### config.mk
export PLATFORM = ihp-sg13g2
export DESIGN_NAME = rr_mux_arbiter_flat
export DESIGN_NICKNAME = d
export VERILOG_FILES = /design/src/rtl/rr_mux_arbiter_if.sv /design/src/rtl/rr_mux_arbiter.sv /design/src/flat_wrapper.sv
export SDC_FILE = /design/constraint.sdc
export NUM_CORES = 1
export LEC_CHECK = 0
export ABC_AREA = 1
export BUFFER_PORTS_ARGS = -buffer_cell sg13g2_buf_4
export CORE_MARGIN = 30
export CORE_UTILIZATION = 45
export DETAILED_ROUTE_END_ITERATION = 16
export PLACE_DENSITY = 0.64
export SETUP_SLACK_MARGIN = 0.1
export SLEW_MARGIN = 20
export SYNTH_ARGS = -nofsm -noshare
export SYNTH_HDL_FRONTEND = slang
export SYNTH_SLANG_ARGS = --single-unit
### constraint.sdc
create_clock -name clk -period 0.93 [get_ports clk]
set_input_delay 0.2325 -clock clk [delete_from_list [all_inputs] [get_ports clk]]
set_output_delay 0.2325 -clock clk [all_outputs]
set_load 0.01 [all_outputs]
### src/rtl/rr_mux_arbiter_if.sv
//------------------------------------------------------------------------------
// rr_mux_arbiter_if: request/grant bundle between four requesters and the arbiter.
// Rev 1.0
//------------------------------------------------------------------------------
`default_nettype none

interface rr_mux_arbiter_if;
  logic [3:0] req;
  logic       done;
  logic [3:0] gnt;
  logic [1:0] sel;
  logic       busy;
  logic       timeout;

  // master: the arbiter itself; slave: requesters plus the shared resource
  modport master (
    input  req,
    input  done,
    output gnt,
    output sel,
    output busy,
    output timeout
  );

  modport slave (
    output req,
    output done,
    input  gnt,
    input  sel,
    input  busy,
    input  timeout
  );
endinterface

`default_nettype wire

### src/rtl/rr_mux_arbiter.sv
//------------------------------------------------------------------------------
// rr_mux_arbiter: 4-way round-robin arbiter driving a shared 4:1 mux select.
// Rev 1.0 -- define ARB_TIMEOUT_EN to enable forced release after MAX_HOLD cycles.
//------------------------------------------------------------------------------
`default_nettype none

module rr_mux_arbiter #(
  parameter int         MAX_HOLD = 16,
  parameter logic [1:0] PARK_SEL = 2'd0
) (
  input  wire logic         clk,
  input  wire logic         rst_n,
  rr_mux_arbiter_if.master  bus
);

  typedef enum logic [0:0] {
    S_IDLE = 1'b0,
    S_OWN  = 1'b1
  } state_t;

  if (MAX_HOLD < 2) begin : g_bad_max_hold
    $error("rr_mux_arbiter: MAX_HOLD must be >= 2");
  end

  state_t     state_q, state_d;
  logic [3:0] gnt_q,   gnt_d;
  logic [1:0] sel_q,   sel_d;
  logic [1:0] ptr_q,   ptr_d;
  logic       busy_q,  busy_d;

  logic       w_force;
  logic [2:0] w_pick_idle;
  logic [2:0] w_pick_hand;

  // Returns {found, index}; scanning from lowest to highest priority lets the
  // highest-priority hit overwrite the others without an early exit.
  function automatic logic [2:0] rr_pick(input logic [3:0] r, input logic [1:0] last);
    logic [2:0] res;
    logic [1:0] cand;
    res = 3'b000;
    for (int k = 4; k >= 1; k--) begin
      cand = last + 2'(k);
      if (r[cand]) res = {1'b1, cand};
    end
    return res;
  endfunction

  assign w_pick_idle = rr_pick(bus.req, ptr_q);
  // On handoff the outgoing owner becomes the new pointer, so it searches last.
  assign w_pick_hand = rr_pick(bus.req, sel_q);

`ifdef ARB_TIMEOUT_EN
  localparam int HOLD_W = $clog2(MAX_HOLD) + 1;

  logic [HOLD_W-1:0] hold_q, hold_d;
  logic              timeout_q;

  assign w_force = (state_q == S_OWN) && !bus.done &&
                   (hold_q == HOLD_W'(MAX_HOLD - 1));

  // Counter runs only while a grant is held without done; any release clears it.
  always_comb begin
    hold_d = '0;
    if ((state_q == S_OWN) && !bus.done && !w_force) hold_d = hold_q + 1'b1;
  end

  always_ff @(posedge clk or negedge rst_n) begin
    if (!rst_n) begin
      hold_q    <= '0;
      timeout_q <= 1'b0;
    end else begin
      hold_q    <= hold_d;
      timeout_q <= w_force;
    end
  end

  assign bus.timeout = timeout_q;
`else
  assign w_force     = 1'b0;
  assign bus.timeout = 1'b0;
`endif

  always_comb begin
    state_d = state_q;
    gnt_d   = gnt_q;
    sel_d   = sel_q;
    ptr_d   = ptr_q;
    busy_d  = busy_q;
    case (state_q)
      S_IDLE: begin
        if (w_pick_idle[2]) begin
          state_d = S_OWN;
          gnt_d   = 4'b0001 << w_pick_idle[1:0];
          sel_d   = w_pick_idle[1:0];
          busy_d  = 1'b1;
        end
      end
      S_OWN: begin
        if (bus.done || w_force) begin
          ptr_d = sel_q;
          if (w_pick_hand[2]) begin
            gnt_d = 4'b0001 << w_pick_hand[1:0];
            sel_d = w_pick_hand[1:0];
          end else begin
            state_d = S_IDLE;
            gnt_d   = 4'b0000;
            busy_d  = 1'b0;
          end
        end
      end
      default: begin
        state_d = S_IDLE;
        gnt_d   = 4'b0000;
        busy_d  = 1'b0;
      end
    endcase
  end

  always_ff @(posedge clk or negedge rst_n) begin
    if (!rst_n) begin
      state_q <= S_IDLE;
      gnt_q   <= 4'b0000;
      sel_q   <= PARK_SEL;
      ptr_q   <= 2'd3;
      busy_q  <= 1'b0;
    end else begin
      state_q <= state_d;
      gnt_q   <= gnt_d;
      sel_q   <= sel_d;
      ptr_q   <= ptr_d;
      busy_q  <= busy_d;
    end
  end

  assign bus.gnt  = gnt_q;
  assign bus.sel  = sel_q;
  assign bus.busy = busy_q;

endmodule

`default_nettype wire
### src/flat_wrapper.sv
// flat-port wrapper written by rule: the top's interface ports become plain ports
module rr_mux_arbiter_flat 
#(
  parameter int         MAX_HOLD = 16,
  parameter logic [1:0] PARK_SEL = 2'd0
)
  (clk, rst_n, bus_req, bus_done, bus_gnt, bus_sel, bus_busy, bus_timeout);
  rr_mux_arbiter_if bus_i ();
  input  wire logic clk;
  input  wire logic rst_n;
  input wire logic [$bits(bus_i.req)-1:0] bus_req;
  input wire logic [$bits(bus_i.done)-1:0] bus_done;
  output wire logic [$bits(bus_i.gnt)-1:0] bus_gnt;
  output wire logic [$bits(bus_i.sel)-1:0] bus_sel;
  output wire logic [$bits(bus_i.busy)-1:0] bus_busy;
  output wire logic [$bits(bus_i.timeout)-1:0] bus_timeout;
  assign bus_i.req = bus_req;
  assign bus_i.done = bus_done;
  assign bus_gnt = bus_i.gnt;
  assign bus_sel = bus_i.sel;
  assign bus_busy = bus_i.busy;
  assign bus_timeout = bus_i.timeout;
  rr_mux_arbiter #(.MAX_HOLD(MAX_HOLD), .PARK_SEL(PARK_SEL)) u_core (.clk(clk), .rst_n(rst_n), .bus(bus_i));
endmodule
==> summary.md, run 1 <==
| Metric | Value |
|---|---|
| Outcome | finished, violations left |
| Failing checks | negative setup slack |
| Area growth, synth to finish | 28.51% |
| Post-route total power | 3146 uW |
| Endpoints failing setup | 8 |
| Clock sink count | 10 |
| Setup crit start | u_core.ptr_q[0]$_DFFE_PN1P_ |
| Non-Filler Instances | 200 |
| Row cnt | 16 |
| Global-route wire length before repair | 5839 microns |
| Die area | 15060 sq um |
| Pwr Density | 1384 nW/um^2 |
| DRT iter0 DRCs | 53 |
| Comb power frac | 0.645 |
| Drt via density | 5.045 |
| All-layer global routing usage | 0.03236 |
| VDD IR max | 15690 uV |
| Clock buffer depth | 2 |
| H-tree levels | 1 |
| Routed WL | 3554 microns |
| Post-synthesis instance total | 155 |
| Total CTS buffers | 3 |
| Metal2 Use GR | 0.07954 |
| Pin count of the biggest net entering global routing | 9 |
| Setup Skew | 0.004062 ns |
| Initial antenna violation count | 0 |
| Worst skew pair latency | 0.16 ns |
| Tcrit/Tclk final | 1.202 |
| Slew Limit Fails | 0 |
| Vias in the first global route | 1034 |
| Well Taps | 0 |
| Die span in y | 122.7 microns |
| Sw Ratio | 0.4308 |
| Busiest layer in global routing | Metal2 |
| WL Metal3 | 1485 microns |
| Required @ worst endpoint | 0.97 ns |
| Share of cells above drive strength 1 | 0.4150 |
| Synth area leaders | dfrbpq_1, nand2_1, nand2_2 |
| Metal2 WL | 2036 microns |
| Kind of end point of the critical path | register |
| IO Pins | 15 |
| Hold WC Path Type | in2reg |
| Setup CP Type | reg2reg |
| Die Width | 122.7 microns |
| ANT nets after route | 0 |
| Setup_tns | -1.195 ns |
| Clock root buffer | buf_2 |
| Syn Std Cell Area | 1769 sq um |
| PortBufs | 13 |
| Metal3 Track Usage GR | 0.05285 |
| Max-fanout violation count | 0 |
| Syn nets | 162 |
| RSZ-0062 raised after global routing | true |
| Drt wl/cell | 17.77 microns |
| CP arrival | 1.16 ns |
| Setup ws final | -0.1877 ns |
| Gr ovfl total | 0 |
| Register-to-register setup slack | -0.19 ns |
| # DRC | 0 |
| Pint | 1791 uW |
| Clock network power share | 0.047 |
| CTS tree | built |
| Mean Syn Cell Area | 11.41 sq um |
| Post-synthesis sequential area ratio | 0.2769 |
| Drt first pass iters | 4 |
| Max frequency | 894.7 MHz |
| Ant diodes | 0 |
| Dpl hpwl | 2791 microns |
| Switching Power | 1355 uW |
| Yosys top cell by area | dfrbpq_1 |
| Synth unique cells | 22 |
| Final Hold Fails | 0 |
| Metal4 wire len | 33 microns |
| Leak | 0.1056 uW |
| Slew margin rel. | 0.9229 |
| CP Launch Type | register |
| Syn. warnings | 1 |
| Worst r2r dst | u_core.bus.gnt[0]$_DFFE_PN0P_ |
| # fillers | 225 |
| Reg power frac | 0.308 |
| GR Util Metal4 | 0 |
| DP Cell Count | 188 |
| R2r worst-path depth | 10 |
| Placer's final routability congestion estimate | 0.4888 |
| Clock Pin Slew Worst Setup and Hold Paths | 0.06 ns |
| Number of synthesized register bits | 10 |
| Critical Path Sink | u_core.bus.gnt[0]$_DFFE_PN0P_ |
| Fin nets | 209 |
| Routed via count | 1009 |
| Initial core utilization | 0.4687 |
| Post-layout min period | 1.118 ns |
| Worst slew pin tran | 0.1933 ns |
| Max Cap Viol | 0 |
| Crit Path Max Fanout | 7 |
| R2r startpoint | u_core.ptr_q[0]$_DFFE_PN1P_ |
| Total core area | 3774 sq um |
| Top cell type's share of synthesized area | 0.2769 |
-- flip-flops by register name (all words and copies together), names as in the netlist --
register	cells
u_core.state_q	1
u_core.ptr_q	2
u_core.bus.sel	2
u_core.bus.gnt	4
u_core.bus.busy	1
-- routing by layer --
layer | share of wire | vias up
Metal1 | - | 572
Metal2 | 0.57 | 427
Metal3 | 0.42 | 10
Metal4 | 0.0093 | 0
Metal5 | 0 | -
-- cell usage in the layout (no fill, tap or decap) --
| master | n |
|---|---|
| nand2_1 | 42 |
| nand2_2 | 37 |
| buf_1 | 26 |
| buf_4 | 14 |
| nand3_1 | 11 |
| inv_1 | 10 |
| nor2_1 | 8 |
| nor2_2 | 7 |
| o21ai_1 | 7 |
| buf_2 | 7 |
| dfrbpq_1 | 6 |
| inv_2 | 5 |
| dfrbpq_2 | 4 |
| a21oi_2 | 3 |
| xor2_1 | 2 |
| xnor2_1 | 2 |
| inv_4 | 1 |
| inv_8 | 1 |
| nor2b_2 | 1 |
| nor3_2 | 1 |
| a21oi_1 | 1 |
| nand2b_2 | 1 |
| a22oi_1 | 1 |
| tielo | 1 |
| buf_8 | 1 |
-- through the flow --
stage / hold WS [ns] / area (sq um) / util / setup slack (ns)
finish: 0.2292 / 2273 / 0.6024 / -0.1877
global placement: 0.2924 / 2081 / 0.5514 / -0.1767
floorplan: 0.2933 / 1800 / - / -0.06368
global route: 0.2273 / 2273 / 0.6024 / -0.2813
detailed placement: 0.2917 / 2081 / 0.5514 / -0.1876
CTS: 0.2286 / 2165 / 0.5736 / -0.1747
-- timing repair --
item	CTS	global route
endpoints found under the hold margin	0	0
pin swaps	8	9
hold buffers	0	0
endpoints found under the setup margin	11	12
gates cloned	0	0
setup buffers	4	5
gates resized for setup	10	17
-- layout make-up --
cell class,instances,area (sq um),area share
inverter,17,119.8,0.05267
sequential,10,497.1,0.2187
tie,1,7.258,0.003192
multi-input combinational,124,1170,0.5148
timing repair buffer,45,451.8,0.1987
clock buffer,3,27.22,0.01197
-- synthesized netlist by cell type --
cell type	n
nand2_1	57
nand2_2	22
inv_1	14
nand3_1	11
nor2_1	11
dfrbpq_1	10
o21ai_1	7
nor2_2	4
a21oi_1	3
inv_2	2
xnor2_1	2
xor2_1	2
a21oi_2	1
a22oi_1	1
buf_1	1
buf_16	1
buf_8	1
inv_8	1
nand2b_2	1
nor2b_2	1
nor3_1	1
tielo	1
-- power groups by stage --
stage | sequential, uW | clock [uW] | combinational, uW
5_1_grt | 989 | 167 | 2250
6_report | 969 | 147 | 2030
3_5_place_dp | 972 | 0 | 1760
4_1_cts | 962 | 151 | 1850
2_1_floorplan | 951 | 0 | 1300
3_3_place_gp | 972 | 0 | 1740
-- worst max-delay path, cell delays in order (launching register included) --
cell,delay (ns)
dfrbpq_2,0.28
xnor2_1,0.12
buf_2,0.12
a21oi_2,0.05
nor2b_2,0.08
nand3_1,0.11
nand2_2,0.08
nand2_2,0.05
nand2_2,0.04
nand2_2,0.05
nand2_2,0.03
-- how the worst min path moves through the flow --
stage / start / end / slack, ns / depth (start not counted)
after global placement: u_core.bus.gnt[2]$_DFFE_PN0P_ / u_core.bus.gnt[2]$_DFFE_PN0P_ / 0.29 / 2
after detailed placement: u_core.bus.busy$_DFFE_PN0P_ / u_core.bus.busy$_DFFE_PN0P_ / 0.29 / 2
after CTS: bus_done / u_core.state_q$_DFF_PN0_ / 0.23 / 2
final: bus_done / u_core.state_q$_DFF_PN0_ / 0.23 / 2
after floorplan: u_core.bus.busy$_DFFE_PN0P_ / u_core.bus.busy$_DFFE_PN0P_ / 0.29 / 2
after global routing: bus_done / u_core.state_q$_DFF_PN0_ / 0.23 / 2
-- cells by family after synthesis --
logic type             Yosys count  synth area share
other                            1          0.004103
AND/OR/NAND/NOR                108            0.5159
XOR/XNOR                         4           0.03282
AO/OA/AOI/OAI                   12           0.06562
flip-flops                      10            0.2769
buffers and inverters           20            0.1046
(Power assumes the default switching activity.)
==> inputs of run 2 (changes only) <==
--- a/config.mk
+++ b/config.mk
@@ -8,9 +8,9 @@
 export ABC_AREA = 1
 export BUFFER_PORTS_ARGS = -buffer_cell sg13g2_buf_4
 export CORE_MARGIN = 30
-export CORE_UTILIZATION = 45
+export CORE_UTILIZATION = 35
 export DETAILED_ROUTE_END_ITERATION = 16
-export PLACE_DENSITY = 0.64
+export PLACE_DENSITY = 0.51
 export SETUP_SLACK_MARGIN = 0.1
 export SLEW_MARGIN = 20
 export SYNTH_ARGS = -nofsm -noshare
==> run 2 against run 1 <==
The run still ends with negative setup slack unresolved; die area increased by 14%; clock skew fell by 0.0026 ns; via count grew 1.8%; wire length grew 3.4%; non-clock buffer count rose by 3; global-route usage decreased by 0.28 points; final area grew 1.8%; hold slack worse by 0.0020 ns; clock power is 43% higher; utilization is 12 points lower; critical path depth up 2; flip-flop and latch count unchanged; critical path type unchanged; critical endpoint is now u_core.bus.gnt[2]$_DFFE_PN0P_; largest cell class unchanged; largest power group unchanged.
==> summary.md, run 2 (synthesized netlist as in run 1, its figures left out) <==
| Metric | Value |
|---|---|
| Most frequent cells in the layout | nand2_1, nand2_2, buf_1 |
| Outcome | finished, violations left |
| Cell family with most CP delay | simple AND/OR/NAND/NOR gates |
| Setup ws final | -0.2082 ns |
| Area growth, synth to finish | 30.77% |
| Total CTS buffers | 3 |
| Crit path cell chain | buf_1, xor2_1, nand2_2, nand2_2, nand2_2, nand2_2, nand2_2, nand2_2, nand2_2, nand2_2, nand2_2, nand2_2 |
| Clock sink count | 10 |
| CP Launch Type | register |
| Routed WL | 3674 microns |
| Hold WC Path Type | in2reg |
| Pint | 1884 uW |
| ANT nets after route | 0 |
| # DRC | 0 |
| CP arrival | 1.19 ns |
| Gr ovfl total | 0 |
| Share of cells above drive strength 1 | 0.4138 |
| Drt wl/cell | 18.10 microns |
| Worst skew pair latency | 0.17 ns |
| Global-route wire length before repair | 6040 microns |
| Pre-CTS setup slack | -0.2072 ns |
| Final Hold Fails | 0 |
| Max reg flops | 4 |
| All-layer global routing usage | 0.02957 |
| Drt first pass iters | 4 |
| Vias in the first global route | 1071 |
| Total core area | 4801 sq um |
| Crit path top cell by count | nand2_2 |
| Die span in y | 131.1 microns |
| Required @ worst endpoint | 0.98 ns |
| Initial antenna violation count | 0 |
| Drt via density | 5.059 |
| Clock Pin Slew Worst Setup and Hold Paths | 0.04 ns |
| Placer's final routability congestion estimate | 0.4886 |
| DRT iter0 DRCs | 42 |
| Post-layout min period | 1.138 ns |
| Die Width | 131.1 microns |
| CP peak stage delay | 0.26 ns |
| CTS tree | built |
| Reg power frac | 0.299 |
| H-tree levels | 1 |
| Initial core utilization | 0.3685 |
| Slew margin rel. | 0.9243 |
| Max Cap Viol | 0 |
| Pwr Density | 1402 nW/um^2 |
| Comb power frac | 0.636 |
| Pin count of the biggest net entering global routing | 9 |
| Dpl hpwl | 2954 microns |
| IO Pins | 15 |
| VDD IR max | 20100 uV |
| Clock root buffer | buf_4 |
| Row cnt | 18 |
| Failing checks | negative setup slack |
| Die area | 17190 sq um |
| Switching Power | 1358 uW |
| Max frequency | 878.6 MHz |
| Worst slew pin tran | 0.1899 ns |
| RSZ-0062 raised after global routing | true |
| Buf/Inv on CP | 1 |
| Setup CP Type | reg2reg |
| CP max stage cell | dfrbpq_2 |
| Ant diodes | 0 |
| Routed via count | 1027 |
| Endpoints failing setup | 8 |
| Crit Path Max Fanout | 8 |
| Tcrit/Tclk final | 1.224 |
| Setup Skew | 0.001466 ns |
| Well Taps | 0 |
| Clock buffer depth | 2 |
| Max-fanout violation count | 0 |
| Kind of end point of the critical path | register |
| Clock network power share | 0.065 |
| Fin nets | 212 |
| Leak | 0.1649 uW |
| Slew Limit Fails | 0 |
| Sw Ratio | 0.4189 |
| Commonest non-fill, non-tap cell in the layout | nand2_1 |
| Post-route total power | 3242 uW |
| PortBufs | 13 |
-- run 2: changes by cell type in the layout (fill, tap and decap cells not counted) --
cell / before / now
nor2_2: 7 / 8
a21oi_2: 3 / 1
a21oi_1: 1 / 3
inv_2: 5 / 6
buf_1: 26 / 27
buf_4: 14 / 16
buf_8: 1 / 2
buf_2: 7 / 6
inv_4: 1 / 0
nor2_1: 8 / 7
-- run 2: worst paths after layout --
| kind | cells past startpoint | slack (ns) | from | end |
|---|---|---|---|---|
| max in group asynchronous | 2 | 0.47 | rst_n | u_core.bus.gnt[0]$_DFFE_PN0P_ |
| hold reg to reg | 2 | 0.31 | u_core.bus.gnt[2]$_DFFE_PN0P_ | u_core.bus.gnt[2]$_DFFE_PN0P_ |
| min in group asynchronous | 1 | 0.27 | rst_n | u_core.bus.sel[0]$_DFFE_PN0P_ |
| hold / removal | 2 | 0.23 | bus_done | u_core.state_q$_DFF_PN0_ |
| setup / recovery | 12 | -0.21 | u_core.ptr_q[0]$_DFFE_PN1P_ | u_core.bus.gnt[2]$_DFFE_PN0P_ |
| setup reg to reg | 12 | -0.21 | u_core.ptr_q[0]$_DFFE_PN1P_ | u_core.bus.gnt[2]$_DFFE_PN0P_ |
-- run 2: timing repair --
| item | in CTS | in global routing |
|---|---|---|
| resized for setup | 17 | 10 |
| setup endpoints to repair | 10 | 12 |
| setup buffers | 4 | 5 |
| hold buffers | 0 | 0 |
| pin swaps | 6 | 13 |
-- run 2: metrics by stage --
step	TNS (ns)	hold WS, ns	area, sq um	cells	util
final	-1.242	0.2272	2313	203	0.4819
after global routing	-1.959	0.2231	2313	203	0.4819
after CTS	-1.161	0.2198	2246	198	0.4679
after detailed placement	-1.234	0.2909	2117	191	0.4410
after global placement	-1.137	0.2921	2117	191	0.4410
after floorplan	-0.2517	0.2933	1800	155	-
-- run 2: final cells by class --
| class | instances | area [sq um] |
|---|---|---|
| clock buffers | 3 | 43.55 |
| repair buffers | 48 | 486.3 |
| fillers | 322 | 2488 |
| inverters | 17 | 116.1 |
| multi-input cells | 124 | 1163 |
| tie cells | 1 | 7.258 |
| flip-flops and latches | 10 | 497.1 |
-- run 2: power by group through the flow --
stage	clock, uW	sequential [uW]	combinational, uW
3_3_place_gp	0	978	1810
2_1_floorplan	0	951	1300
4_1_cts	215	972	1970
6_report	210	969	2060
5_1_grt	233	987	2310
3_5_place_dp	0	976	1820
-- run 2: layer usage --
| layer | GRT usage | routed length [microns] | vias to the layer above |
|---|---|---|---|
| Metal1 | - | - | 578 |
| Metal2 | 0.06896 | 1995 | 449 |
| Metal3 | 0.05118 | 1679 | 0 |
| Metal4 | 0 | 0 | 0 |
| Metal5 | 0 | 0 | - |
==> inputs of run 3 (changes only) <==
--- a/config.mk
+++ b/config.mk
@@ -5,12 +5,11 @@
 export SDC_FILE = /design/constraint.sdc
 export NUM_CORES = 1
 export LEC_CHECK = 0
-export ABC_AREA = 1
 export BUFFER_PORTS_ARGS = -buffer_cell sg13g2_buf_4
-export CORE_MARGIN = 30
-export CORE_UTILIZATION = 35
+export CORE_AREA = 30 30 93 96
 export DETAILED_ROUTE_END_ITERATION = 16
-export PLACE_DENSITY = 0.51
+export DIE_AREA = 0 0 123 126
+export PLACE_DENSITY = 0.45
 export SETUP_SLACK_MARGIN = 0.1
 export SLEW_MARGIN = 20
 export SYNTH_ARGS = -nofsm -noshare
==> run 3 against run 2 <==
The run now ends clean; die area shrank 9.8%; synthesized area is 38% lower; via count decreased by 43%; critical path depth shrank 7; clock skew about the same; largest cell class unchanged; critical path type unchanged; sequential power decreased by 26%; final cell count down 51%; combinational power is 83% lower; utilization decreased by 13 points.
==> summary.md, run 3 <==
| Metric | Value |
|---|---|
| Metal2 WL | 1198 microns |
| Max-fanout violation count | 0 |
| Slew Limit Fails | 0 |
| Routed WL | 2346 microns |
| Kind of end point of the critical path | register |
| Design area | 1419 sq um |
| Most numerous cell in the Yosys netlist | a21oi_1 |
| Final Hold Fails | 0 |
| Top cell type's share of synthesized area | 0.4486 |
| Post-synthesis sequential area ratio | 0.4486 |
| Die area | 15500 sq um |
| CP arrival | 0.93 ns |
| VDD IR max | 3292 uV |
| Clock root buffer | buf_2 |
| Ant diodes | 0 |
| Pwr Density | 859.4 nW/um^2 |
| Synth top cells by count | a21oi_1, dfrbpq_1, nor2_1 |
| Setup CP Type | reg2reg |
| Leak | 0.1643 uW |
| Global-route wire length before repair | 3794 microns |
| Clock Pin Slew Worst Setup and Hold Paths | 0.06 ns |
| R2r startpoint | u_core.ptr_q[0]$_DFFE_PN1P_ |
| Max frequency | 1116 MHz |
| Endpoints failing setup | 0 |
| Setup ws final | 0.03405 ns |
| Row cnt | 17 |
| Initial antenna violation count | 0 |
| Required @ worst endpoint | 0.97 ns |
| Tcrit/Tclk final | 0.9634 |
| Share of cells above drive strength 1 | 0.3434 |
| Most frequent cells in the layout | buf_4, a21oi_1, nor2_1 |
| Synth area leaders | dfrbpq_1, a21oi_1, nor2_1 |
| Buf/Inv on CP | 0 |
| Total core area | 4010 sq um |
| Hold WC Path Type | in2reg |
| Clock sink count | 10 |
| Cell Area, Placed | 1332 sq um |
| CP Launch Type | register |
| Metal4 wire len | 15 microns |
| Total CTS buffers | 3 |
| Hold buffers post-CTS | 0 |
| Clock buffer depth | 2 |
| Crit Path Max Fanout | 4 |
| Dpl hpwl | 1969 microns |
| Initial core utilization | 0.2724 |
| CP max stage cell | dfrbpq_2 |
| Pin count of the biggest net entering global routing | 9 |
| Max Cap Viol | 0 |
| Die Width | 123 microns |
| Hold WS | 0.2555 ns |
| Drt wl/cell | 23.70 microns |
| Pre-CTS setup slack | -0.1153 ns |
| Fin nets | 108 |
| Drt via density | 5.869 |
| Worst slew pin tran | 0.1859 ns |
| Max reg flops | 4 |
| Well Taps | 0 |
| IO Pins | 15 |
| Worst r2r dst | u_core.bus.gnt[2]$_DFFE_PN0P_ |
| R2r worst-path depth | 5 |
| Syn nets | 81 |
| Register-to-register setup slack | 0.03 ns |
| Gr ovfl total | 0 |
| # DRC | 0 |
| All-layer global routing usage | 0.02191 |
| Yosys top cell by area | dfrbpq_1 |
| Synth unique cells | 23 |
| WL Metal3 | 1132 microns |
| Die span in y | 126 microns |
| Worst skew pair latency | 0.16 ns |
| Drt first pass iters | 3 |
| CTS tree | built |
| Crit path cell chain | and2_1, a221oi_1, and2_2, a22oi_1, a21oi_1 |
| Vias in the first global route | 617 |
| Hold Crit Endpoint | u_core.state_q$_DFF_PN0_ |
| Commonest non-fill, non-tap cell in the layout | buf_4 |
| Syn Std Cell Area | 1092 sq um |
| Core Util, Final | 0.3538 |
| Hold path cells | 2 |
| ANT nets after route | 0 |
| Min-delay src | bus_done |
| Placer's final routability congestion estimate | 0.5048 |
| Routed via count | 581 |
| Setup_tns | 0 ns |
| Cell family with most CP delay | compound AO/OA/AOI/OAI gates |
| Area growth, synth to finish | 29.90% |
| Number of synthesized register bits | 10 |
| Primary FF master, synth | dfrbpq_1 |
| Syn. warnings | 1 |
| PortBufs | 13 |
| Setup Skew | 0.001263 ns |
| CP peak stage delay | 0.20 ns |
| Post-synthesis instance total | 74 |
| RSZ-0062 raised after global routing | true |
| Post-layout min period | 0.8960 ns |
| Outcome | finished, final reports clean |
| Slew margin rel. | 0.9259 |
| Mean Syn Cell Area | 14.76 sq um |
| DRT iter0 DRCs | 23 |
| H-tree levels | 1 |
## run 3: cells by family (layout without fill, tap and decap cells)
family,Yosys count,in the layout,synth area share
other,1,1,0.006646
and+or+nand+nor,31,31,0.2658
buffers and inverters,4,29,0.02160
DFF,10,10,0.4486
AOI/OAI and AO/OA,28,28,0.2573
## run 3: final cells by class
type / count / area, sq um
Multi-Input combinational cell: 59 / 604.2
Inverter: 3 / 16.33
Clock buffer: 3 / 27.22
Timing Repair Buffer: 23 / 266.7
Fill cell: 292 / 2591
Tie cell: 1 / 7.258
Sequential cell: 10 / 497.1
## run 3: how the worst max path moves through the flow
stage,startpoint,end,slack (ns),cells after the start
finish,u_core.ptr_q[0]$_DFFE_PN1P_,u_core.bus.gnt[2]$_DFFE_PN0P_,0.03,5
global route,u_core.ptr_q[0]$_DFFE_PN1P_,u_core.bus.gnt[2]$_DFFE_PN0P_,-0.05,5
CTS,u_core.ptr_q[0]$_DFFE_PN1P_,u_core.bus.gnt[2]$_DFFE_PN0P_,0.01,5
detailed placement,bus_req[1],u_core.bus.gnt[2]$_DFFE_PN0P_,-0.12,6
global placement,bus_req[0],u_core.bus.gnt[1]$_DFFE_PN0P_,-0.09,6
floorplan,bus_req[3],u_core.bus.gnt[0]$_DFFE_PN0P_,0.03,5
## run 3: power breakdown
group	switching [uW]	internal [uW]
clock	83.5	64.1
sequential	36.6	684
combinational	170	182
## run 3: repair_timing
action,4_1_cts,5_1_grt
setup buffers,1,1
resized for setup,4,10
endpoints found under the setup margin,8,9
pin swaps,2,3
## run 3: worst register-to-register path: stages, from the launching register on
cell	delay [ns]
dfrbpq_2	0.20
and2_1	0.08
a221oi_1	0.17
and2_2	0.16
a22oi_1	0.07
a21oi_1	0.09
## run 3: routing by layer
layer	global-route usage	up-vias	share of wire
Metal3	0.03850	6	0.48
Metal1	-	320	-
Metal2	0.05049	255	0.51
Metal4	0	0	0.0064
Metal5	0	-	0
## run 3: stage by stage
step                      instances  power, uW
after global placement           94       1047
after global routing             99       1289
after floorplan                  74      880.2
after detailed placement         94       1046
final                            99       1219
after CTS                        98       1205
